The PDK used here is IHP SG13G2 with a modified .lib file: the timing, capacitance and power values were changed, while the .lef, .gds and wire RC files are unchanged. All results below are for the modified .lib, and differ from what the original PDK gives.

**src/rtl/axi_read_arbiter_rr.sv**
```systemverilog
// Round-robin arbiter from N read masters onto one AXI-style read port.
// ARID carries the master index; R beats are steered back by RID.
module axi_read_arbiter_rr #(
   parameter int READ_MASTERS    = 9,
   parameter int ADDR_WIDTH      = 26,
   parameter int DATA_WIDTH      = 32,
   parameter int ID_WIDTH        = 4,
   parameter int MAX_OUTSTANDING = 4
) (
   input  logic                                   clk,
   input  logic                                   rst,
   input  logic [READ_MASTERS-1:0]                m_arvalid,
   output logic [READ_MASTERS-1:0]                m_arready,
   input  logic [READ_MASTERS*ADDR_WIDTH-1:0]     m_araddr,
   input  logic [READ_MASTERS*4-1:0]              m_arlen,
   output logic [READ_MASTERS-1:0]                m_rvalid,
   input  logic [READ_MASTERS-1:0]                m_rready,
   output logic [READ_MASTERS-1:0]                m_rlast,
   output logic [DATA_WIDTH-1:0]                  m_rdata,
   output logic                                   ARVALID,
   input  logic                                   ARREADY,
   output logic [ID_WIDTH-1:0]                    ARID,
   output logic [3:0]                             ARLEN,
   output logic [ADDR_WIDTH-1:0]                  ARADDR,
   input  logic                                   RVALID,
   output logic                                   RREADY,
   input  logic                                   RLAST,
   input  logic [ID_WIDTH-1:0]                    RID,
   input  logic [DATA_WIDTH-1:0]                  RDATA,
   output logic [$clog2(MAX_OUTSTANDING+1)-1:0]   outstanding,
   output logic                                   err_bad_id
);
   localparam int OW = $clog2(MAX_OUTSTANDING + 1);
   localparam int PW = (READ_MASTERS > 1) ? $clog2(READ_MASTERS) : 1;

   typedef enum logic {S_IDLE, S_ISSUE} state_t;

   state_t                state;
   logic [PW-1:0]         last_grant;
   logic                  gnt_any;
   logic [PW-1:0]         gnt_idx;
   logic [ADDR_WIDTH-1:0] gnt_addr;
   logic [3:0]            gnt_len;
   logic                  can_grant;
   logic                  rid_ok;
   logic                  ar_hs;
   logic                  r_done;

   // Rotating priority: masters above last_grant first, then wrap to 0.
   always_comb begin
      gnt_any  = 1'b0;
      gnt_idx  = '0;
      gnt_addr = '0;
      gnt_len  = '0;
      for (int i = 0; i < READ_MASTERS; i++) begin
         if (!gnt_any && m_arvalid[i] && i > int'(last_grant)) begin
            gnt_any  = 1'b1;
            gnt_idx  = PW'(i);
            gnt_addr = m_araddr[i*ADDR_WIDTH +: ADDR_WIDTH];
            gnt_len  = m_arlen[i*4 +: 4];
         end
      end
      for (int i = 0; i < READ_MASTERS; i++) begin
         if (!gnt_any && m_arvalid[i] && i <= int'(last_grant)) begin
            gnt_any  = 1'b1;
            gnt_idx  = PW'(i);
            gnt_addr = m_araddr[i*ADDR_WIDTH +: ADDR_WIDTH];
            gnt_len  = m_arlen[i*4 +: 4];
         end
      end
   end

   assign can_grant = (state == S_IDLE) && (int'(outstanding) < MAX_OUTSTANDING) && gnt_any;

   always_comb begin
      m_arready = '0;
      for (int i = 0; i < READ_MASTERS; i++)
         m_arready[i] = can_grant && (gnt_idx == PW'(i));
   end

   // Out-of-range RIDs are swallowed so a bad slave cannot wedge the R channel.
   always_comb begin
      m_rvalid = '0;
      m_rlast  = '0;
      RREADY   = 1'b1;
      rid_ok   = 1'b0;
      for (int i = 0; i < READ_MASTERS; i++) begin
         if (int'(RID) == i) begin
            rid_ok      = 1'b1;
            m_rvalid[i] = RVALID;
            m_rlast[i]  = RLAST;
            RREADY      = m_rready[i];
         end
      end
   end

   assign m_rdata = RDATA;
   assign ar_hs   = ARVALID && ARREADY;
   assign r_done  = RVALID && RREADY && RLAST;

   always_ff @(posedge clk) begin
      if (rst) begin
         state       <= S_IDLE;
         ARVALID     <= 1'b0;
         ARID        <= '0;
         ARLEN       <= '0;
         ARADDR      <= '0;
         last_grant  <= PW'(READ_MASTERS - 1);
         outstanding <= '0;
         err_bad_id  <= 1'b0;
      end else begin
         case (state)
            S_IDLE: if (can_grant) begin
               ARADDR     <= gnt_addr;
               ARLEN      <= gnt_len;
               ARID       <= ID_WIDTH'(gnt_idx);
               last_grant <= gnt_idx;
               ARVALID    <= 1'b1;
               state      <= S_ISSUE;
            end
            S_ISSUE: if (ARREADY) begin
               ARVALID <= 1'b0;
               state   <= S_IDLE;
            end
            default: state <= S_IDLE;
         endcase

         if (ar_hs && !r_done)
            outstanding <= outstanding + OW'(1);
         else if (r_done && !ar_hs && outstanding != '0)
            outstanding <= outstanding - OW'(1);

         if ((RVALID && !rid_ok) || (r_done && outstanding == '0))
            err_bad_id <= 1'b1;
      end
   end
endmodule

```
**config.mk**
```make
export PLATFORM = ihp-sg13g2
export DESIGN_NAME = axi_read_arbiter_rr
export DESIGN_NICKNAME = d
export VERILOG_FILES = /design/src/rtl/axi_read_arbiter_rr.sv
export SDC_FILE = /design/constraint.sdc
export NUM_CORES = 1
export LEC_CHECK = 0
export ABC_AREA = 1
export BUFFER_PORTS_ARGS = -buffer_cell sg13g2_buf_2
export CAP_MARGIN = 5
export CORE_ASPECT_RATIO = 0.75
export CORE_MARGIN = 22
export CORE_UTILIZATION = 41
export CTS_CLUSTER_DIAMETER = 100
export DETAILED_ROUTE_END_ITERATION = 8
export LIB_FILES = /design/modified/sg13g2_stdcell_typ_1p20V_25C.lib
export PLACE_DENSITY_LB_ADDON = 0.08
export SLEW_MARGIN = 30
export SYNTH_ARGS = -nofsm -noshare
export SYNTH_HDL_FRONTEND = slang
export SYNTH_SLANG_ARGS = --single-unit
```
**constraint.sdc**
```tcl
create_clock -name clk -period 4.6 [get_ports clk]
set_input_delay 0 -clock clk [delete_from_list [all_inputs] [get_ports clk]]
set_output_delay 0 -clock clk [all_outputs]
set_load 0.05 [all_outputs]
```
**ihp-sg13g2_excerpts/config.mk**
```make
# From ihp-sg13g2/config.mk (excerpt)
# A value set with ?= is a default, which the design's own settings replace.
export DONT_USE_CELLS += \
sg13g2_lgcp_1 \
sg13g2_sighold \
sg13g2_slgcp_1 \
sg13g2_dfrbp_2
export CORE_MARGIN ?= 17.5
export PLACE_DENSITY ?= 0.65
export MIN_ROUTING_LAYER    ?= Metal2
export MAX_ROUTING_LAYER    ?= Metal5
```
**ihp-sg13g2_excerpts/tech.lef**
```lef
# From ihp-sg13g2/lef/sg13g2_tech.lef (excerpt)
LAYER Metal2
  TYPE ROUTING ;
  DIRECTION VERTICAL ;
  PITCH 0.48 ;
  WIDTH 0.20 ;
END Metal2
LAYER Metal3
  TYPE ROUTING ;
  DIRECTION HORIZONTAL ;
  PITCH 0.42 ;
  WIDTH 0.20 ;
END Metal3
LAYER Metal4
  TYPE ROUTING ;
  DIRECTION VERTICAL ;
  PITCH 0.48 ;
  WIDTH 0.20 ;
END Metal4
LAYER Metal5
  TYPE ROUTING ;
  DIRECTION HORIZONTAL ;
  PITCH 0.42 ;
  WIDTH 0.20 ;
END Metal5
# From ihp-sg13g2/lef/sg13g2_stdcell.lef (excerpt)
SITE CoreSite
  CLASS CORE ;
  SIZE 0.48 BY 3.78 ;
END CoreSite
```
**ihp-sg13g2_excerpts/setRC.tcl**
```tcl
# From ihp-sg13g2/setRC.tcl (excerpt)
# kohm/um and pF/um, for estimates until the routed wires are extracted.
set_layer_rc -layer Metal2 -resistance 2.53519E-03 -capacitance 1.69121E-04
set_layer_rc -layer Metal3 -resistance 1.54329E-03 -capacitance 1.82832E-04
set_layer_rc -layer Metal4 -resistance 6.31424E-04 -capacitance 1.66454E-04
set_layer_rc -layer Metal5 -resistance 6.84051E-04 -capacitance 8.57431E-05
set_wire_rc -signal -resistance 2.07259E-03 -capacitance 1.73072E-04
set_wire_rc -clock -resistance 2.48603E-03 -capacitance 1.44812E-04
```
**ihp-sg13g2_excerpts/modified/cells.lib**
```liberty
/* modified .lib (not the original values) */
/* An excerpt, not the whole library; the values are the modified ones that the flow read. Cells:
   for some kinds of gate, the type with the most instances after synthesis of the first run. It
   also covers part of the worst setup path after synthesis of the first run. Delay tables are given
   for some arcs of that path, cut to the rows and columns near its slews and loads. Further tables
   are examples, with their first few index points only. Everything else is left out. */
/* /design/modified/sg13g2_stdcell_typ_1p20V_25C.lib (modified) */
library (sg13g2_stdcell_typ_1p20V_25C) {
  delay_model : table_lookup;
  capacitive_load_unit (1,pf);
  leakage_power_unit : "1pW";
  time_unit : "1ns";
  voltage_unit : "1V";
  input_threshold_pct_fall : 50;
  input_threshold_pct_rise : 50;
  nom_voltage : 1.2;
  output_threshold_pct_fall : 50;
  output_threshold_pct_rise : 50;
  slew_lower_threshold_pct_fall : 20;
  slew_lower_threshold_pct_rise : 20;
  slew_upper_threshold_pct_fall : 80;
  slew_upper_threshold_pct_rise : 80;
  power_lut_template (POWER_7x7ds1) {
    variable_1 : input_transition_time;
    variable_2 : total_output_net_capacitance;
  }
  lu_table_template (TIMING_DELAY_7x7ds1) {
    variable_1 : input_net_transition;
    variable_2 : total_output_net_capacitance;
  }
  power_lut_template (passive_POWER_7x1ds1) {
    variable_1 : input_transition_time;
  }
  cell (sg13g2_a21oi_1) {
    area : 9.072;
    cell_leakage_power : 61.8176;
    pin (Y) {
      direction : "output";
      function : "!((A1*A2)+B1)";
      timing () {
        related_pin : "A1";
        timing_sense : negative_unate;
        timing_type : combinational;
        cell_rise (TIMING_DELAY_7x7ds1) {
          index_1 ("0.0186, 0.0966");
          index_2 ("0.001, 0.0234");
          values ( \
            "0.0600451, 0.22874", \
            "0.0929892, 0.270287" \
          );
        }
      }
    }
    pin (A1) {
      direction : "input";
      capacitance : 0.00434004;
    }
    pin (A2) {
      direction : "input";
      capacitance : 0.00439127;
    }
    pin (B1) {
      direction : "input";
      capacitance : 0.00414474;
    }
  }
  cell (sg13g2_and3_1) {
    area : 12.7008;
    cell_leakage_power : 54.2649;
    pin (X) {
      direction : "output";
      function : "(A*B*C)";
      internal_power () {
        related_pin : "C";
        rise_power (POWER_7x7ds1) {
          index_1 ("0.0186, 0.0966");
          index_2 ("0.001, 0.0234, 0.039");
          values ( \
            "0.0143438, 0.0148569, 0.0148795", \
            "0.0140335, 0.0145493, 0.0145655" \
          );
        }
      }
    }
    pin (A) {
      direction : "input";
      capacitance : 0.00291608;
    }
    pin (B) {
      direction : "input";
      capacitance : 0.00289157;
    }
    pin (C) {
      direction : "input";
      capacitance : 0.00290085;
    }
  }
  cell (sg13g2_and4_1) {
    area : 14.5152;
    pin (X) {
      direction : "output";
      function : "(A*B*C*D)";
      timing () {
        related_pin : "A";
        timing_sense : positive_unate;
        timing_type : combinational;
        cell_rise (TIMING_DELAY_7x7ds1) {
          index_1 ("0.0186, 0.0966, 0.174");
          index_2 ("0.001, 0.0234");
          values ( \
            "0.112645, 0.194683", \
            "0.142421, 0.225139", \
            "0.166741, 0.250366" \
          );
        }
      }
    }
    pin (A) {
      direction : "input";
      capacitance : 0.00272524;
    }
    pin (B) {
      direction : "input";
      capacitance : 0.00287016;
    }
    pin (C) {
      direction : "input";
      capacitance : 0.00286487;
    }
    pin (D) {
      direction : "input";
      capacitance : 0.00287402;
    }
  }
  cell (sg13g2_buf_1) {
    area : 7.2576;
    cell_leakage_power : 83.8409;
    pin (X) {
      direction : "output";
      function : "A";
    }
    pin (A) {
      direction : "input";
      capacitance : 0.00255763;
    }
  }
  cell (sg13g2_buf_2) {
    area : 9.072;
    pin (X) {
      direction : "output";
      function : "A";
      timing () {
        related_pin : "A";
        timing_sense : positive_unate;
        timing_type : combinational;
        cell_rise (TIMING_DELAY_7x7ds1) {
          index_1 ("0.0186, 0.0966");
          index_2 ("0.001, 0.0468");
          values ( \
            "0.0684033, 0.153966", \
            "0.11408, 0.200962" \
          );
        }
      }
    }
    pin (A) {
      direction : "input";
      capacitance : 0.00295976;
    }
  }
  cell (sg13g2_dfrbpq_1) {
    area : 48.9888;
    cell_leakage_power : 239.943;
    pin (Q) {
      direction : "output";
      function : "IQ";
      timing () {
        related_pin : "CLK";
        timing_sense : non_unate;
        timing_type : rising_edge;
        cell_fall (TIMING_DELAY_7x7ds1) {
          index_1 ("0.0186, 0.0966, 0.174");
          index_2 ("0.0234, 0.039, 0.0648");
          values ( \
            "0.19448, 0.22667, 0.279799", \
            "0.229573, 0.261891, 0.314992", \
            "0.25306, 0.285342, 0.338426" \
          );
        }
      }
    }
    pin (CLK) {
      direction : "input";
      capacitance : 0.00282507;
      internal_power () {
        rise_power (passive_POWER_7x1ds1) {
          index_1 ("0.0186, 0.0966, 0.174");
          values ( \
            "0.0175644, 0.0169502, 0.0169922" \
          );
        }
      }
    }
    pin (D) {
      direction : "input";
      capacitance : 0.00144801;
    }
    pin (RESET_B) {
      direction : "input";
      capacitance : 0.00518839;
    }
    ff (IQ,IQN) {
      clear : "RESET_B'";
      clocked_on : "CLK";
      next_state : "D";
    }
  }
  cell (sg13g2_inv_1) {
    area : 5.4432;
    cell_leakage_power : 44.7323;
    pin (Y) {
      direction : "output";
      function : "!(A)";
      timing () {
        related_pin : "A";
        timing_sense : negative_unate;
        timing_type : combinational;
        cell_rise (TIMING_DELAY_7x7ds1) {
          index_1 ("0.0186, 0.0966");
          index_2 ("0.001, 0.0234, 0.039");
          values ( \
            "0.0310527, 0.128194, 0.193487", \
            "0.0601484, 0.192342, 0.260236" \
          );
        }
      }
    }
    pin (A) {
      direction : "input";
      capacitance : 0.00432985;
    }
  }
  cell (sg13g2_nand2_1) {
    area : 7.2576;
    cell_leakage_power : 46.31;
    pin (Y) {
      direction : "output";
      function : "!(A*B)";
      timing () {
        related_pin : "A";
        timing_sense : negative_unate;
        timing_type : combinational;
        cell_rise (TIMING_DELAY_7x7ds1) {
          index_1 ("0.0186, 0.0966");
          index_2 ("0.001, 0.0234");
          values ( \
            "0.0333955, 0.127685", \
            "0.0642472, 0.190384" \
          );
        }
        cell_fall (TIMING_DELAY_7x7ds1) {
          index_1 ("0.0186, 0.0966, 0.174");
          index_2 ("0.001, 0.0234, 0.039");
          values ( \
            "0.0443195, 0.182489, 0.276188", \
            "0.0778089, 0.243431, 0.33836", \
            "0.0966859, 0.295761, 0.397179" \
          );
        }
      }
      internal_power () {
        related_pin : "B";
        rise_power (POWER_7x7ds1) {
          index_1 ("0.0186, 0.0966");
          index_2 ("0.001, 0.0234");
          values ( \
            "0.00266623, 0.00286789", \
            "0.00245771, 0.00268182" \
          );
        }
      }
    }
    pin (A) {
      direction : "input";
      capacitance : 0.00320338;
    }
    pin (B) {
      direction : "input";
      capacitance : 0.00330571;
    }
  }
  cell (sg13g2_nor2_1) {
    area : 7.2576;
    cell_leakage_power : 48.9249;
    pin (Y) {
      direction : "output";
      function : "!(A+B)";
      timing () {
        related_pin : "B";
        timing_sense : negative_unate;
        timing_type : combinational;
        cell_rise (TIMING_DELAY_7x7ds1) {
          index_1 ("0.0966, 0.174, 0.3294");
          index_2 ("0.0234, 0.039, 0.0648");
          values ( \
            "0.321037, 0.463542, 0.69861", \
            "0.373589, 0.518128, 0.753083", \
            "0.465888, 0.62537, 0.867799" \
          );
        }
      }
    }
    pin (A) {
      direction : "input";
      capacitance : 0.0031319;
    }
    pin (B) {
      direction : "input";
      capacitance : 0.00300663;
    }
  }
  cell (sg13g2_nor2_2) {
    area : 10.8864;
    pin (Y) {
      direction : "output";
      function : "!(A+B)";
      timing () {
        related_pin : "B";
        timing_sense : negative_unate;
        timing_type : combinational;
        cell_fall (TIMING_DELAY_7x7ds1) {
          index_1 ("0.0186, 0.0966");
          index_2 ("0.001, 0.0234, 0.039");
          values ( \
            "0.0312162, 0.0752244, 0.102787", \
            "0.0610406, 0.137539, 0.172915" \
          );
        }
      }
    }
    pin (A) {
      direction : "input";
      capacitance : 0.00597742;
    }
    pin (B) {
      direction : "input";
      capacitance : 0.00577245;
    }
  }
  cell (sg13g2_o21ai_1) {
    area : 9.072;
    cell_leakage_power : 50.656;
    pin (Y) {
      direction : "output";
      function : "!((A1+A2)*B1)";
      timing () {
        related_pin : "A1";
        timing_sense : negative_unate;
        timing_type : combinational;
        cell_rise (TIMING_DELAY_7x7ds1) {
          index_1 ("0.0186, 0.0966");
          index_2 ("0.001, 0.0234");
          values ( \
            "0.0648363, 0.216918", \
            "0.0924879, 0.248351" \
          );
        }
      }
    }
    pin (A1) {
      direction : "input";
      capacitance : 0.00448416;
    }
    pin (A2) {
      direction : "input";
      capacitance : 0.004443;
    }
    pin (B1) {
      direction : "input";
      capacitance : 0.00426881;
    }
  }
  cell (sg13g2_tiehi) {
    area : 7.2576;
    cell_leakage_power : 42.3883;
    pin (L_HI) {
      direction : "output";
      function : "1";
    }
  }
  cell (sg13g2_xnor2_1) {
    area : 14.5152;
    cell_leakage_power : 89.5928;
    pin (Y) {
      direction : "output";
      function : "!(A^B)";
      timing () {
        related_pin : "A";
        timing_sense : non_unate;
        timing_type : combinational;
        cell_rise (TIMING_DELAY_7x7ds1) {
          index_1 ("0.0186, 0.0966");
          index_2 ("0.001, 0.0234");
          values ( \
            "0.0582038, 0.199464", \
            "0.0876734, 0.233884" \
          );
        }
      }
    }
    pin (A) {
      direction : "input";
      capacitance : 0.00764563;
    }
    pin (B) {
      direction : "input";
      capacitance : 0.0069201;
    }
  }
}
```
# results with the modified .lib
# Word-level counts from Yosys, hierarchy flattened
# Cells that the tools add are included.
# word_totals
regBits	44
input_bits	329
output_inout_bits	99
wordCells	236
# classes
add_sub_neg	2
n_lt_le_gt_ge	17
n_eq_ne	18
muxes	112
bitwise	1
n_reduce_logical	78
# op_table
op	count
$mux 26	17
$mux 4	32
$mux 1	58
$logic_and 1x1->1	51
$eq 4x3->1 const B	6
$eq 4x4->1 const B	6
$logic_not 1->1	19
$gt 3x4->1 const A	4
$le 3x4->1 const A	4
$eq 4x2->1 const B	3
$gt 2x4->1 const A	2
$le 2x4->1 const A	2
$logic_not 4->1	2
$mux 3	2
$eq 4x1->1 const B	1
$gt 1x4->1 const A	1
$gt 4x4->1 const A	1
$le 1x4->1 const A	1
$le 4x4->1 const A	1
$ne 2x2->1 const B	2
$pmux 1 s2	2
$reduce_and 2->1	2
$add 3x1->3 const B	1
$logic_not 3->1	1
7 further kinds	7

# Logic depth before layout (Yosys ltp)
# Gate-level depths: netlist of the first run.
# depth
depth_word	69
depth_mapped	24
mapped_depth_nobuf	18

# Worst setup path before layout of the first run
# No wires, ideal clock.
# synth_path
path_kind	register -> output
start	reg, netlist name ARID[1]
end	out m_arready[6]
arrival_ps	3273
required_ps	4600
path_slack_ps	1327
path_stages_with_launch	23
path_buffers	8
cell_sequence	dfrbpq_1 -> nor2_2 -> nand2_1 -> nand3_1 -> buf_2 -> and3_2 -> buf_8 -> and4_1 -> buf_4 -> and3_2 -> buf_4 -> and3_2 -> buf_8 -> and3_2 -> buf_4 -> and3_2 -> buf_8 -> and3_2 -> buf_4 -> nor2_2 -> nand2_1 -> nand3_1 -> nor2_1
# synth_lines
element	line_no	rtl
end, declared	13	output logic [READ_MASTERS-1:0] m_arready,

# Cells and area after synthesis of the first run, for the excerpt's cell types
# synth_cells_by_type
lib_cell	count	total_area_um2
nand2_1	302	2191.8
and3_1	133	1689.2
o21ai_1	97	880.0
buf_1	83	602.4
inv_1	82	446.3
nor2_1	76	551.6
a21oi_1	58	526.2
dfrbpq_1	41	2008.5
buf_2	14	127.0
nor2_2	4	43.5
and4_1	1	14.5
xnor2_1	1	14.5
tiehi	1	7.3
other types (18)	193	1967.8
total	1086	11070.6

# Worst setup path after synthesis of the first run, arc by arc
# No wires, ideal clock.
# synth_launch
path_kind	register -> output
launch_clk_at_ns	0.0000
# synth_arcs
lib_cell	pins	edges	input_slew_ns	load_cap_pF	cell_delay_ns
dfrbpq_1	CLK to Q	rise to fall	0.0000	0.0294	0.1986
nor2_2	B to Y	fall to rise	0.0899	0.0032	0.0915
nand2_1	A to Y	rise to fall	0.0716	0.0112	0.1385
nand3_1	B to Y	fall to rise	0.1202	0.0030	0.1019
buf_2	A to X	rise to rise	0.0725	0.0203	0.1364
and3_2	A to X	rise to rise	0.0660	0.0098	0.1488
buf_8	A to X	rise to rise	0.0470	0.0150	0.0917
and4_1	A to X	rise to rise	0.0274	0.0044	0.1283
buf_4	A to X	rise to rise	0.0446	0.0152	0.1177
and3_2	A to X	rise to rise	0.0411	0.0044	0.1273
buf_4	A to X	rise to rise	0.0366	0.0314	0.1286
and3_2	A to X	rise to rise	0.0593	0.0098	0.1458
buf_8	A to X	rise to rise	0.0469	0.0216	0.0948
and3_2	A to X	rise to rise	0.0312	0.0044	0.1229
buf_4	A to X	rise to rise	0.0364	0.0124	0.1095
and3_2	A to X	rise to rise	0.0375	0.0098	0.1362
buf_8	A to X	rise to rise	0.0498	0.0185	0.0950
and3_2	A to X	rise to rise	0.0296	0.0044	0.1222
buf_4	A to X	rise to rise	0.0366	0.0314	0.1286
nor2_2	B to Y	rise to fall	0.0593	0.0063	0.0612
nand2_1	A to Y	fall to rise	0.0424	0.0123	0.0955
nand3_1	B to Y	rise to fall	0.1101	0.0061	0.1698
nor2_1	B to Y	fall to rise	0.1226	0.0500	0.5821
# synth_path_end
arrival_ns	3.2729
required_ns	4.6000
path_slack_ns	1.3271

# results with the modified .lib
==> results of run 1 <==
placed cells by master (no fill, tap or decap), types with 51 or more instances in the layout:
| master | count |
|---|---|
| nand2_1 | 302 |
| and3_1 | 133 |
| inv_1 | 82 |
| a21oi_1 | 58 |
| buf_2 | 370 |
| buf_1 | 72 |
| and2_1 | 51 |
| o21ai_1 | 97 |
| nor2_1 | 76 |
logic make-up (layout without fill, tap and decap cells):
| group | after synthesis | in the layout | share of synthesized area [%] |
|---|---|---|---|
| and+or+nand+nor | 667 | 667 | 53.7 |
| buffers and inverters | 195 | 544 | 12.6 |
| AOI/OAI and AO/OA | 181 | 181 | 15.3 |
| DFF | 41 | 41 | 18.1 |
| other | 1 | 41 | 0.0656 |
| xor gates and xnor gates | 1 | 1 | 0.131 |
state kept, by name (all words and copies together), names as in the netlist:
name         count
ARADDR          26
ARID             4
ARLEN            4
outstanding      3
ARVALID          1
err_bad_id       1
last_grant       1
state            1
layout make-up:
class | count | area (sq um)
repair buffers | 441 | 3910
multi-input cells | 849 | 7660
inverters | 87 | 483
fillers | 1740 | 11900
tie cells | 41 | 298
flip-flops and latches | 41 | 2010
clock buffers | 16 | 276
metal layers:
layer / global-route usage, % / up-vias
Metal5: 0 / -
Metal4: 0.403 / 8
Metal3: 24.3 / 311
Metal2: 31.3 / 3930
Metal1: - / 4265
report_power, final:
| group | total (W) | internal, W | switching [W] |
|---|---|---|---|
| combinational | 0.000869 | 0.000422 | 0.000447 |
| clock | 0.000332 | 0.000220 | 0.000111 |
| sequential | 0.000892 | 0.000866 | 0.0000264 |
per-stage QoR:
| step | util (%) | worst slack [ns] | hold slack [ns] |
|---|---|---|---|
| floorplan | - | 1.33 | 0.150 |
| CTS | 55.2 | 0.986 | 0.000199 |
| global route | 55.2 | 0.586 | 0.000463 |
| global placement | 53.8 | 1.33 | 0.000199 |
| detailed placement | 53.8 | 1.14 | 0.000199 |
| finish | 55.2 | 0.916 | 0.0000409 |
how the worst max path moves through the flow:
stage / end / startpoint / slack, ns / depth (start not counted)
global placement: ARADDR[9]$_SDFFE_PP0P_ / ARID[0]$_SDFFE_PP0P_ / 1.33 / 16
floorplan: m_arready[6] / ARID[1]$_SDFFE_PP0P_ / 1.33 / 22
finish: m_arready[1] / ARID[0]$_SDFFE_PP0P_ / 0.92 / 18
global route: m_arready[6] / ARID[1]$_SDFFE_PP0P_ / 0.59 / 20
CTS: m_arready[1] / ARID[0]$_SDFFE_PP0P_ / 0.99 / 18
detailed placement: ARADDR[17]$_SDFFE_PP0P_ / ARID[0]$_SDFFE_PP0P_ / 1.14 / 16
cells in the mapped netlist (2+ instances only):
| library cell | n | share of area (%) |
|---|---|---|
| a21oi_1 | 58 | 4.8 |
| nor4_1 | 3 | 0.30 |
| nor2_2 | 4 | 0.39 |
| nand2_1 | 302 | 20 |
| buf_4 | 8 | 1.0 |
| and3_1 | 133 | 15 |
| and3_2 | 8 | 0.92 |
| inv_2 | 5 | 0.33 |
| nor2b_1 | 23 | 1.9 |
| buf_2 | 14 | 1.1 |
| nor3_1 | 5 | 0.41 |
| nand2_2 | 7 | 0.69 |
| a22oi_1 | 23 | 2.3 |
| and2_1 | 51 | 4.2 |
| o21ai_1 | 97 | 7.9 |
| nor2_1 | 76 | 5.0 |
| buf_8 | 3 | 0.64 |
| nand2b_1 | 2 | 0.16 |
| nand3_1 | 35 | 2.9 |
| inv_1 | 82 | 4.0 |
| nand4_1 | 15 | 1.5 |
| dfrbpq_1 | 41 | 18 |
| buf_1 | 83 | 5.4 |
==> results by group, run 1 <==
Logic synthesis
  • #FFs+latches synth: between 40 and 50
  • Synthesized area: 11,100 sq um
  • Post-synthesis sequential area ratio: 18.1%
  • Yosys warns: 1
  • Yosys cell types: 31
  • Cells after Synth: 1,086
  • Mapped Avg Cell Area: ~10 sq um
  • Post-synth top flop: dfrbpq_1

Detailed routing
  • DR WL Metal3: 22,700 um
  • # DRC: 0
  • Wl on Metal2: 21,600 um
  • DR iter-0 viols: 520
  • Highest routed layer: Metal5
  • Total detailed-routing wirelength: between 40,000 and 50,000 um
  • TritonRoute pass-1 iters: 5
  • Via density: 5.77
  • Post-route ant nets: 0
  • DR WL Metal4: 2260 um
  • DR vias: 8,514
  • Post-DR wirelength/cell: 31.6 um

Worst hold path
  • Hold Path Cell Cnt: 0
  • Hold endpoint: m_rdata[7]
  • Hold path start: RDATA[7]
  • Worst Hold Class: input pin to primary output

Pwr
  • Pwr Total: 0.00209 W
  • P per Cell Area: about 140 nW/um^2
  • LEAKAGE: 551 nW
  • Worst vdd ir: 3120 uV

Global route
  • Vias in the first global route: 8,685
  • Initial antenna violation count: 0
  • Grt ovf: 0
  • GRT Total Usage: 13.8%
  • First-pass GRT wire length: 65,900 um
  • Largest net degree at the start of global routing: 9

Placed design
  • HPWL Detailed: just over 40,000 um
  • Placed Instance Area: 14,300 sq um
  • Placed Instances: between 1,000 and 1,500
  • I/O Buffers: around 360
  • Placer Congestion: between 0.6 and 0.7

Clock network
  • CTS tree: done
  • Htree depth: 3
  • Root Buffer: buf_8
  • Post-CTS Setup Bufs: 0
  • Hold_buf cts: 6
  • CTS Buf Count: 9
  • Worst-Skew Late Latency: 0.24 ns
  • Longest Clk Path Bufs: 2
  • Cts repair resizes: 0
  • Worst-path clk slew: 0.04 ns
  • Sink Count: 41

Outcome
  • Outcome: finished, final reports clean

Critical path
  • WP data required: 4.60 ns
  • Critical path fanouts, max: 8
  • Worst r2r path cells: 16
  • CP Class: flop to primary output
  • Crit-path most repeated cell: and3_2
  • Critical-path top delay cell: nor2b_2
  • Crit end category: primary output
  • CP Cell Sequence: nor2_2 -> nand2_1 -> nor2b_2 -> inv_2 -> and3_2 -> and4_1 -> and3_2 -> and3_2 -> and3_2 -> buf_1 -> nand2_1 -> nand2_2 -> nor2_1 -> nand3_1 -> inv_2 -> nand2b_2 -> nor2_1 -> buf_2
  • Startpoint Class: flop
  • CP peak stage delay: 0.33 ns
  • FF-to-FF setup slack: about 1.1 ns
  • Reg2reg start: ARID[0]$_SDFFE_PP0P_
  • Worst Path Arrival: 3.68 ns
  • CP top delay family: simple AND/OR/NAND/NOR gates
  • WP buf/inv: 4
  • Reg-to-reg critical path endpoint: ARADDR[9]$_SDFFE_PP0P_

Final layout
  • Share of cells above drive strength 1: 27.5%
  • Fin area: 14,600 sq um
  • Area grow syn2layout: 32.2%
  • N_diodes: 0
  • # nets final: 1,799
  • Fin cells: 1,475

STA
  • Setup Skew: 0.00723 ns
  • Slew HR: 70.4%
  • Shortest clock period the worst path allows after layout: roughly 3.7 ns
  • Max-fanout violation count: 0
  • Total negative slack: 0 ns
  • Tightest Pin Transition: 0.742 ns
  • Final Hold Viols: 0
  • Final period util: 80.1%
  • Endpoints failing setup: 0
  • Fmax: 271 MHz
  • Pins Over Slew Limit: 0
  • RSZ-0062 raised after global routing: no

Floorplanning
  • Core Region: 26,500 sq um
  • Die W: roughly 230 um
  • DIE AREA: around 44,000 sq um
  • Row count: 37
  • Die Y: approximately 190 um
  • TAP cells: 0
  • Initial Util: 41.8%
  • Io pins: 428

Job
  • Maxcap violations: 0
(Power assumes the default switching activity.)
==> run 2: changes to the inputs <==
--- a/config.mk
+++ b/config.mk
@@ -5,12 +5,12 @@
 export SDC_FILE = /design/constraint.sdc
 export NUM_CORES = 1
 export LEC_CHECK = 0
-export ABC_AREA = 1
+export ABC_AREA = 0
 export BUFFER_PORTS_ARGS = -buffer_cell sg13g2_buf_2
 export CAP_MARGIN = 5
 export CORE_ASPECT_RATIO = 0.75
 export CORE_MARGIN = 22
-export CORE_UTILIZATION = 41
+export CORE_UTILIZATION = 40
 export CTS_CLUSTER_DIAMETER = 100
 export DETAILED_ROUTE_END_ITERATION = 8
 export LIB_FILES = /design/modified/sg13g2_stdcell_typ_1p20V_25C.lib
==> constraint.sdc (replaced) <==
create_clock -name clk -period 3.1 [get_ports clk]
set_input_delay 0 -clock clk [delete_from_list [all_inputs] [get_ports clk]]
set_output_delay 0 -clock clk [all_outputs]
set_load 0.05 [all_outputs]
# results with the modified .lib
==> run 2 against run 1 <==
Against the previous run: core utilization is 2.0 points higher; sequential cell count stayed put; total power is 29% higher; setup slack worse by 0.67 ns; design area is 12% lower; sequential share of layout area is 1.8 points higher; critical path depth is 10 lower; register-to-register slack worse by 0.78 ns; clock skew is 0.0037 ns lower; hold slack hardly changed; synthesized area is 16% lower.
==> results by group, run 2 <==
Clock network
  • Sink Count: 41 (unchanged)
  • Root Buffer: buf_8 (unchanged)
  • CTS tree: done (unchanged)
  • CTS Buf Count: 9 (unchanged)
  • Worst-Skew Late Latency: 0.24 ns (about the same)
  • Longest Clk Path Bufs: 2 (unchanged)
  • Worst-path clk slew: 0.04 ns (about the same)
  • Htree depth: 3 (unchanged)

STA
  • Final period util: 92.0%
  • Slew HR: 63.2% (was 70.4%)
  • Max-fanout violation count: 0 (unchanged)
  • Shortest clock period the worst path allows after layout: 2.85 ns
  • Endpoints failing setup: 0 (unchanged)
  • Setup Skew: 0.00358 ns (was 0.00723 ns)
  • Total negative slack: 0 ns (unchanged)
  • Pins Over Slew Limit: 0 (unchanged)
  • Final Hold Viols: 0 (unchanged)
  • RSZ-0062 raised after global routing: no (unchanged)
  • Tightest Pin Transition: 0.923 ns (was 0.742 ns)
  • Fmax: 350 MHz

Placed design
  • I/O Buffers: 363 (unchanged)
  • Placed Instances: 1,158 (was 1,453)
  • Placer Congestion: 0.635 (was 0.630)
  • HPWL Detailed: 37,800 um (was 41,200 um)
  • Placed Instance Area: 12,600 sq um (was 14,300 sq um)

Global route
  • Initial antenna violation count: 0 (unchanged)
  • Grt ovf: 0 (unchanged)
  • First-pass GRT wire length: 61,400 um (was 65,900 um)
  • Vias in the first global route: 7,854 (was 8,685)
  • GRT Total Usage: 14.4% (was 13.8%)
  • Largest net degree at the start of global routing: 9 (unchanged)

Logic synthesis
  • Largest cells by area after synthesis: dfrbpq_1 21%, a22oi_1 12%, nand2_1 8.3%, a221oi_1 6.7%, buf_1 6.0% (was nand2_1 20%, dfrbpq_1 18%, and3_1 15%, o21ai_1 7.9%, buf_1 5.4%)
  • Most common cell in the netlist: nand2_1 (unchanged)
  • Post-synth top area share: 21.5% (was 19.8%)
  • Post-synthesis sequential area ratio: 21.5% (was 18.1%)
  • Yosys warns: 1 (unchanged)
  • Mapped Avg Cell Area: 12.0 sq um (was 10.2 sq um)
  • Synth cell count leaders: 107 x nand2_1, 100 x a22oi_1, 77 x buf_1 (was 302 x nand2_1, 133 x and3_1, 97 x o21ai_1)
  • Yosys cell types: 36 (was 31)
  • Post-synth top flop: dfrbpq_1 (unchanged)
  • Cells after Synth: 778 (was 1,086)
  • #FFs+latches synth: 41 (unchanged)
  • Top cell type by total area after synthesis: dfrbpq_1 (was nand2_1)
  • Synthesized area: 9350 sq um (was 11,100 sq um)

Critical path
  • CP Class: flop to primary output (unchanged)
  • Critical path fanouts, max: 7 (was 8)
  • Worst Path Arrival: 2.85 ns (was 3.68 ns)
  • WP data required: 3.10 ns (was 4.60 ns)
  • Crit end category: primary output (unchanged)
  • Startpoint Class: flop (unchanged)

Final layout
  • # nets final: 1,502 (was 1,799)
  • Area of the multi-input gates: 6310 sq um (was 7660 sq um)
  • Area grow syn2layout: 38.5% (was 32.2%)
  • Largest register FFs: 26 (unchanged)
  • Fin area: 12,900 sq um (was 14,600 sq um)
  • Most common cell after layout, fill and taps aside: buf_2 (unchanged)
  • N_diodes: 0 (unchanged)
  • Share of cells above drive strength 1: 34.2% (was 27.5%)
  • Sequential cell area: 2010 sq um (unchanged)
  • Largest register by flop count: ARADDR (unchanged)
  • Biggest regs: ARADDR (26), ARID (4), ARLEN (4) (unchanged)
  • Commonest non-fill, non-tap cells in the layout: 379 x buf_2, 107 x nand2_1, 100 x a22oi_1, 77 x buf_1, 53 x a21oi_1 (was 370 x buf_2, 302 x nand2_1, 133 x and3_1, 97 x o21ai_1, 82 x inv_1)
  • Fin cells: 1,178 (was 1,475)
  • Fillers: 1,424 (was 1,740)

Job
  • Maxcap violations: 0 (unchanged)

Pwr
  • Sequential power share: 47.6% (was 42.6%)
  • Clock power share: 18.8% (was 15.9%)
  • P_sw: 0.000704 W (was 0.000584 W)
  • Cell Int Power: 0.00200 W (was 0.00151 W)
  • Worst vdd ir: 3550 uV (was 3120 uV)
  • Switching Fraction: 26.0% (was 27.9%)
  • LEAKAGE: 461 nW (was 551 nW)
  • P per Cell Area: 209 nW/um^2 (was 143 nW/um^2)
  • Combinational fraction of design power: 33.6% (was 41.5%)

Detailed routing
  • DR iter-0 viols: 564 (was 520)
  • Total detailed-routing wirelength: 43,900 um (was 46,600 um)
  • # DRC: 0 (unchanged)
  • Post-DR wirelength/cell: 37.3 um (was 31.6 um)
  • Wl on Metal2: 18,900 um (was 21,600 um)
  • TritonRoute pass-1 iters: 5 (unchanged)
  • DR vias: 7,790 (was 8,514)
  • Highest routed layer: Metal5 (unchanged)
  • Via density: 6.61 (was 5.77)
  • DR WL Metal4: 2500 um (was 2260 um)
  • Post-route ant nets: 0 (unchanged)
  • DR WL Metal3: 22,000 um (was 22,700 um)

Floorplanning
  • Io pins: 428 (unchanged)
  • Initial Util: 41.3% (was 41.8%)
  • Core Region: 22,600 sq um (was 26,500 sq um)
  • TAP cells: 0 (unchanged)
  • Row count: 34 (was 37)
  • Die Y: 176 um (was 186 um)
  • Die W: 221 um (was 234 um)
  • DIE AREA: 38,900 sq um (was 43,600 sq um)

Outcome
  • Outcome: finished, final reports clean (unchanged)

Worst hold path
  • Worst Hold Class: input pin to primary output (unchanged)
[run 2: cell families after synthesis]
group           count (synthesis)  synth area share [%]
compound gates                266                  31.0
buf+inv                       122                  11.0
flops                          41                  21.5
mux                             2                 0.388
other cells                     1                0.0777
simple gates                  346                  36.1
[run 2: critical path, cell delays in order (launching register included)]
cell,delay (ns)
dfrbpq_1,0.24
buf_4,0.18
nand2_2,0.20
a21o_1,0.29
nor4_2,0.63
or2_1,0.39
or4_2,0.25
nor2b_1,0.20
buf_2,0.23
[run 2: repair_timing]
item | 4_1_cts | 5_1_grt
hold endpoints to repair | 2 | 0
setup buffers | 0 | 3
hold buffers | 1 | 0
endpoints found under the setup margin | 0 | 3
gates resized for setup | 0 | 1
[run 2: power by group through the flow]
stage | clock network (W) | registers [W] | logic (W)
after CTS | 0.000513 | 0.00129 | 0.000899
after global placement | 0 | 0.00130 | 0.000895
after detailed placement | 0 | 0.00130 | 0.000895
final | 0.000509 | 0.00129 | 0.000910
after global routing | 0.000536 | 0.00129 | 0.000960
after floorplan | 0 | 0.00138 | 0.000509
[run 2: worst paths after layout]
kind | start | end | slack [ns] | cells after the start
worst max-delay path | ARID[2]$_SDFFE_PP0P_ | m_arready[5] | 0.25 | 8
worst min-delay path | RDATA[17] | m_rdata[17] | 0.00004 | 0
worst max register to register | ARID[2]$_SDFFE_PP0P_ | ARADDR[19]$_SDFFE_PP0P_ | 0.27 | 10
worst min register to register | ARID[3]$_SDFFE_PP0P_ | ARID[3]$_SDFFE_PP0P_ | 0.34 | 2
[run 2: stage by stage]
| step | utilization [%] | total power, W | setup slack (ns) | hold WS [ns] |
|---|---|---|---|---|
| floorplan | - | 0.00189 | 0.787 | 0.162 |
| global placement | 55.8 | 0.00220 | 0.444 | 0.000208 |
| detailed placement | 55.8 | 0.00220 | 0.342 | 0.000208 |
| CTS | 57.1 | 0.00270 | 0.0515 | 0.000208 |
| global route | 57.2 | 0.00279 | 0.0463 | 0.000599 |
| finish | 57.2 | 0.00271 | 0.247 | 0.0000409 |
[run 2: layer usage]
metal / track usage [%] / vias up
Metal3: 26.3 / 436
Metal5: 0.180 / -
Metal1: - / 3666
Metal4: 0.389 / 35
Metal2: 31.2 / 3653
[run 2: layout make-up]
class / instances / share of cell area [%]
Sequential cell: 41 / 15.5
Timing Repair Buffer: 452 / 30.7
Inverter: 14 / 0.589
Multi-Input combinational cell: 614 / 48.7
Tie cell: 41 / 2.30
Clock buffer: 16 / 2.13
==> run 3: changes to the inputs <==
--- a/config.mk
+++ b/config.mk
@@ -10,11 +10,11 @@
 export CAP_MARGIN = 5
 export CORE_ASPECT_RATIO = 0.75
 export CORE_MARGIN = 22
-export CORE_UTILIZATION = 40
+export CORE_UTILIZATION = 32
 export CTS_CLUSTER_DIAMETER = 100
 export DETAILED_ROUTE_END_ITERATION = 8
 export LIB_FILES = /design/modified/sg13g2_stdcell_typ_1p20V_25C.lib
-export PLACE_DENSITY_LB_ADDON = 0.08
+export PLACE_DENSITY = 0.65
 export SLEW_MARGIN = 30
 export SYNTH_ARGS = -nofsm -noshare
 export SYNTH_HDL_FRONTEND = slang
# results with the modified .lib
==> run 3 against run 2 <==
Against the previous run: clock skew increased by 0.0016 ns; combinational power is 0.5% higher; global-route usage fell by 1.8 points; critical path type unchanged; critical endpoint is now m_arready[0].
==> results by group, run 3 (synthesis results as in run 2) <==
Worst hold path
  • Worst Hold Class: input pin to primary output (unchanged)

Global route
  • GRT Total Usage: 12.6% (was 14.4%)
  • Largest net degree at the start of global routing: 9 (unchanged)
  • Vias in the first global route: 8,097 (was 7,854)
  • Grt ovf: 0 (unchanged)
  • Initial antenna violation count: 0 (unchanged)
  • First-pass GRT wire length: 63,700 um (was 61,400 um)

Final layout
  • Share of cells above drive strength 1: 34.2% (about the same)
  • Largest register by flop count: ARADDR (unchanged)
  • Biggest regs: ARADDR (26), ARID (4), ARLEN (4) (unchanged)
  • Fillers: 1,899 (was 1,424)
  • Fin area: 12,900 sq um (about the same)
  • Sequential cell area: 2010 sq um (unchanged)
  • Area of the multi-input gates: 6310 sq um (unchanged)
  • Area grow syn2layout: 38.5% (about the same)
  • Largest register FFs: 26 (unchanged)
  • Most common cell after layout, fill and taps aside: buf_2 (unchanged)
  • # nets final: 1,503 (was 1,502)
  • N_diodes: 0 (unchanged)
  • Commonest non-fill, non-tap cells in the layout: 379 x buf_2, 107 x nand2_1, 100 x a22oi_1, 78 x buf_1, 53 x a21oi_1 (was 379 x buf_2, 107 x nand2_1, 100 x a22oi_1, 77 x buf_1, 53 x a21oi_1)

STA
  • Tightest Pin Transition: 0.735 ns (was 0.923 ns)
  • Total negative slack: 0 ns (unchanged)
  • Slew HR: 70.7% (was 63.2%)
  • Min Hold Slack: 0.0000409 ns (about the same)
  • Pins Over Slew Limit: 0 (unchanged)
  • Fmax: 343 MHz (was 350 MHz)
  • Final period util: 94.1% (was 92.0%)
  • Setup Skew: 0.00522 ns (was 0.00358 ns)
  • Shortest clock period the worst path allows after layout: 2.92 ns (was 2.85 ns)
  • Endpoints failing setup: 0 (unchanged)
  • Max-fanout violation count: 0 (unchanged)
  • Final Hold Viols: 0 (unchanged)
  • Final WS setup: 0.182 ns (was 0.247 ns)

Critical path
  • CP Cell Sequence: buf_1 -> nor2_2 -> nand4_1 -> buf_1 -> and4_1 -> or2_1 -> nor3_2 -> nand3_1 -> nor3_2 -> buf_2 (was buf_4 -> nand2_2 -> a21o_1 -> nor4_2 -> or2_1 -> or4_2 -> nor2b_1 -> buf_2)
  • Worst Path Arrival: 2.92 ns (was 2.85 ns)
  • Startpoint Class: flop (unchanged)
  • Critical-path top delay cell: nand4_1 (was nor4_2)
  • CP Class: flop to primary output (unchanged)
  • CP peak stage delay: 0.49 ns (was 0.63 ns)
  • WP data required: 3.10 ns (about the same)
  • CP top delay family: simple AND/OR/NAND/NOR gates (unchanged)
  • WP buf/inv: 3 (was 2)
  • Crit end category: primary output (unchanged)
  • Critical path fanouts, max: 7 (unchanged)

Pwr
  • Worst vdd ir: 4510 uV (was 3550 uV)
  • P per Cell Area: 209 nW/um^2 (about the same)
  • LEAKAGE: 710 nW (was 461 nW)

Detailed routing
  • Post-route ant nets: 0 (unchanged)
  • DR WL Metal3: 22,100 um (was 22,000 um)
  • DR WL Metal4: 3270 um (was 2500 um)
  • TritonRoute pass-1 iters: 5 (unchanged)
  • Total detailed-routing wirelength: 46,200 um (was 43,900 um)
  • DR iter-0 viols: 778 (was 564)
  • Wl on Metal2: 20,400 um (was 18,900 um)
  • Post-DR wirelength/cell: 39.2 um (was 37.3 um)
  • # DRC: 0 (unchanged)
  • DR vias: 7,918 (was 7,790)
  • Via density: 6.72 (was 6.61)

Job
  • Maxcap violations: 0 (unchanged)

Floorplanning
  • Initial Util: 33.1% (was 41.3%)
  • TAP cells: 0 (unchanged)
  • Die Y: 192 um (was 176 um)
  • DIE AREA: 46,300 sq um (was 38,900 sq um)
  • Row count: 38 (was 34)
  • Die W: 241 um (was 221 um)
  • Core Region: 28,300 sq um (was 22,600 sq um)
  • Io pins: 428 (unchanged)

Placed design
  • Setup Slack @ Placement: 0.384 ns (was 0.342 ns)
  • HPWL Detailed: 40,100 um (was 37,800 um)
  • Placed Instance Area: 12,600 sq um (about the same)
  • Placer Congestion: 0.659 (was 0.635)
  • I/O Buffers: 363 (unchanged)

Clock network
  • Worst-Skew Late Latency: 0.24 ns (about the same)
  • Longest Clk Path Bufs: 2 (unchanged)
  • Worst-path clk slew: 0.04 ns (about the same)
  • CTS Buf Count: 9 (unchanged)
  • CTS tree: done (unchanged)
  • Htree depth: 3 (unchanged)
  • Root Buffer: buf_8 (unchanged)
  • Sink Count: 41 (unchanged)

Outcome
  • Outcome: finished, final reports clean (unchanged)
==> run 3: cell types whose count changed in the layout (fill, tap and decap cells not counted) <==
| cell | before | now |
|---|---|---|
| buf_1 | 77 | 78 |
==> run 3: per-layer routing <==
layer / up-vias / global-route usage [%] / share of wire [%]
Metal1: 3673 / - / -
Metal2: 3687 / 27.6 / 44
Metal3: 512 / 22.4 / 48
Metal4: 46 / 0.716 / 7.1
Metal5: - / 0.336 / 1.0
==> run 3: where the power goes <==
part	internal [W]	switching [W]
Sequential	0.00126	0.0000320
Combinational	0.000419	0.000496
Clock	0.000327	0.000178
Total	0.00200	0.000706
==> run 3: layout make-up <==
class	instances	area share, %
multi-input cells	614	48.7
repair buffers	453	30.8
flip-flops and latches	41	15.5
tie cells	41	2.30
clock buffers	16	2.13
inverters	14	0.588
==> run 3: worst paths after layout <==
kind	start	to	slack, ns	depth (start not counted)
worst max-delay path	ARID[2]$_SDFFE_PP0P_	m_arready[0]	0.18	10
worst min-delay path	RDATA[29]	m_rdata[29]	0.00004	0
worst max register to register	ARID[2]$_SDFFE_PP0P_	ARADDR[22]$_SDFFE_PP0P_	0.34	10
worst min register to register	ARID[3]$_SDFFE_PP0P_	ARID[3]$_SDFFE_PP0P_	0.33	2
==> run 3: repair_timing <==
| action | in CTS | in global routing |
|---|---|---|
| hold buffers | 1 | 0 |
| setup buffers | 0 | 4 |
| resized for setup | 0 | 1 |
| endpoints found under the hold margin | 2 | 0 |
| endpoints found under the setup margin | 0 | 6 |
==> run 3: per-stage QoR <==
step,instances,util (%),total power [W]
2_1_floorplan,818,-,0.00189
3_3_place_gp,1158,44.7,0.00220
3_5_place_dp,1158,44.7,0.00220
4_1_cts,1175,45.7,0.00271
5_1_grt,1179,45.8,0.00280
6_report,1179,45.8,0.00271
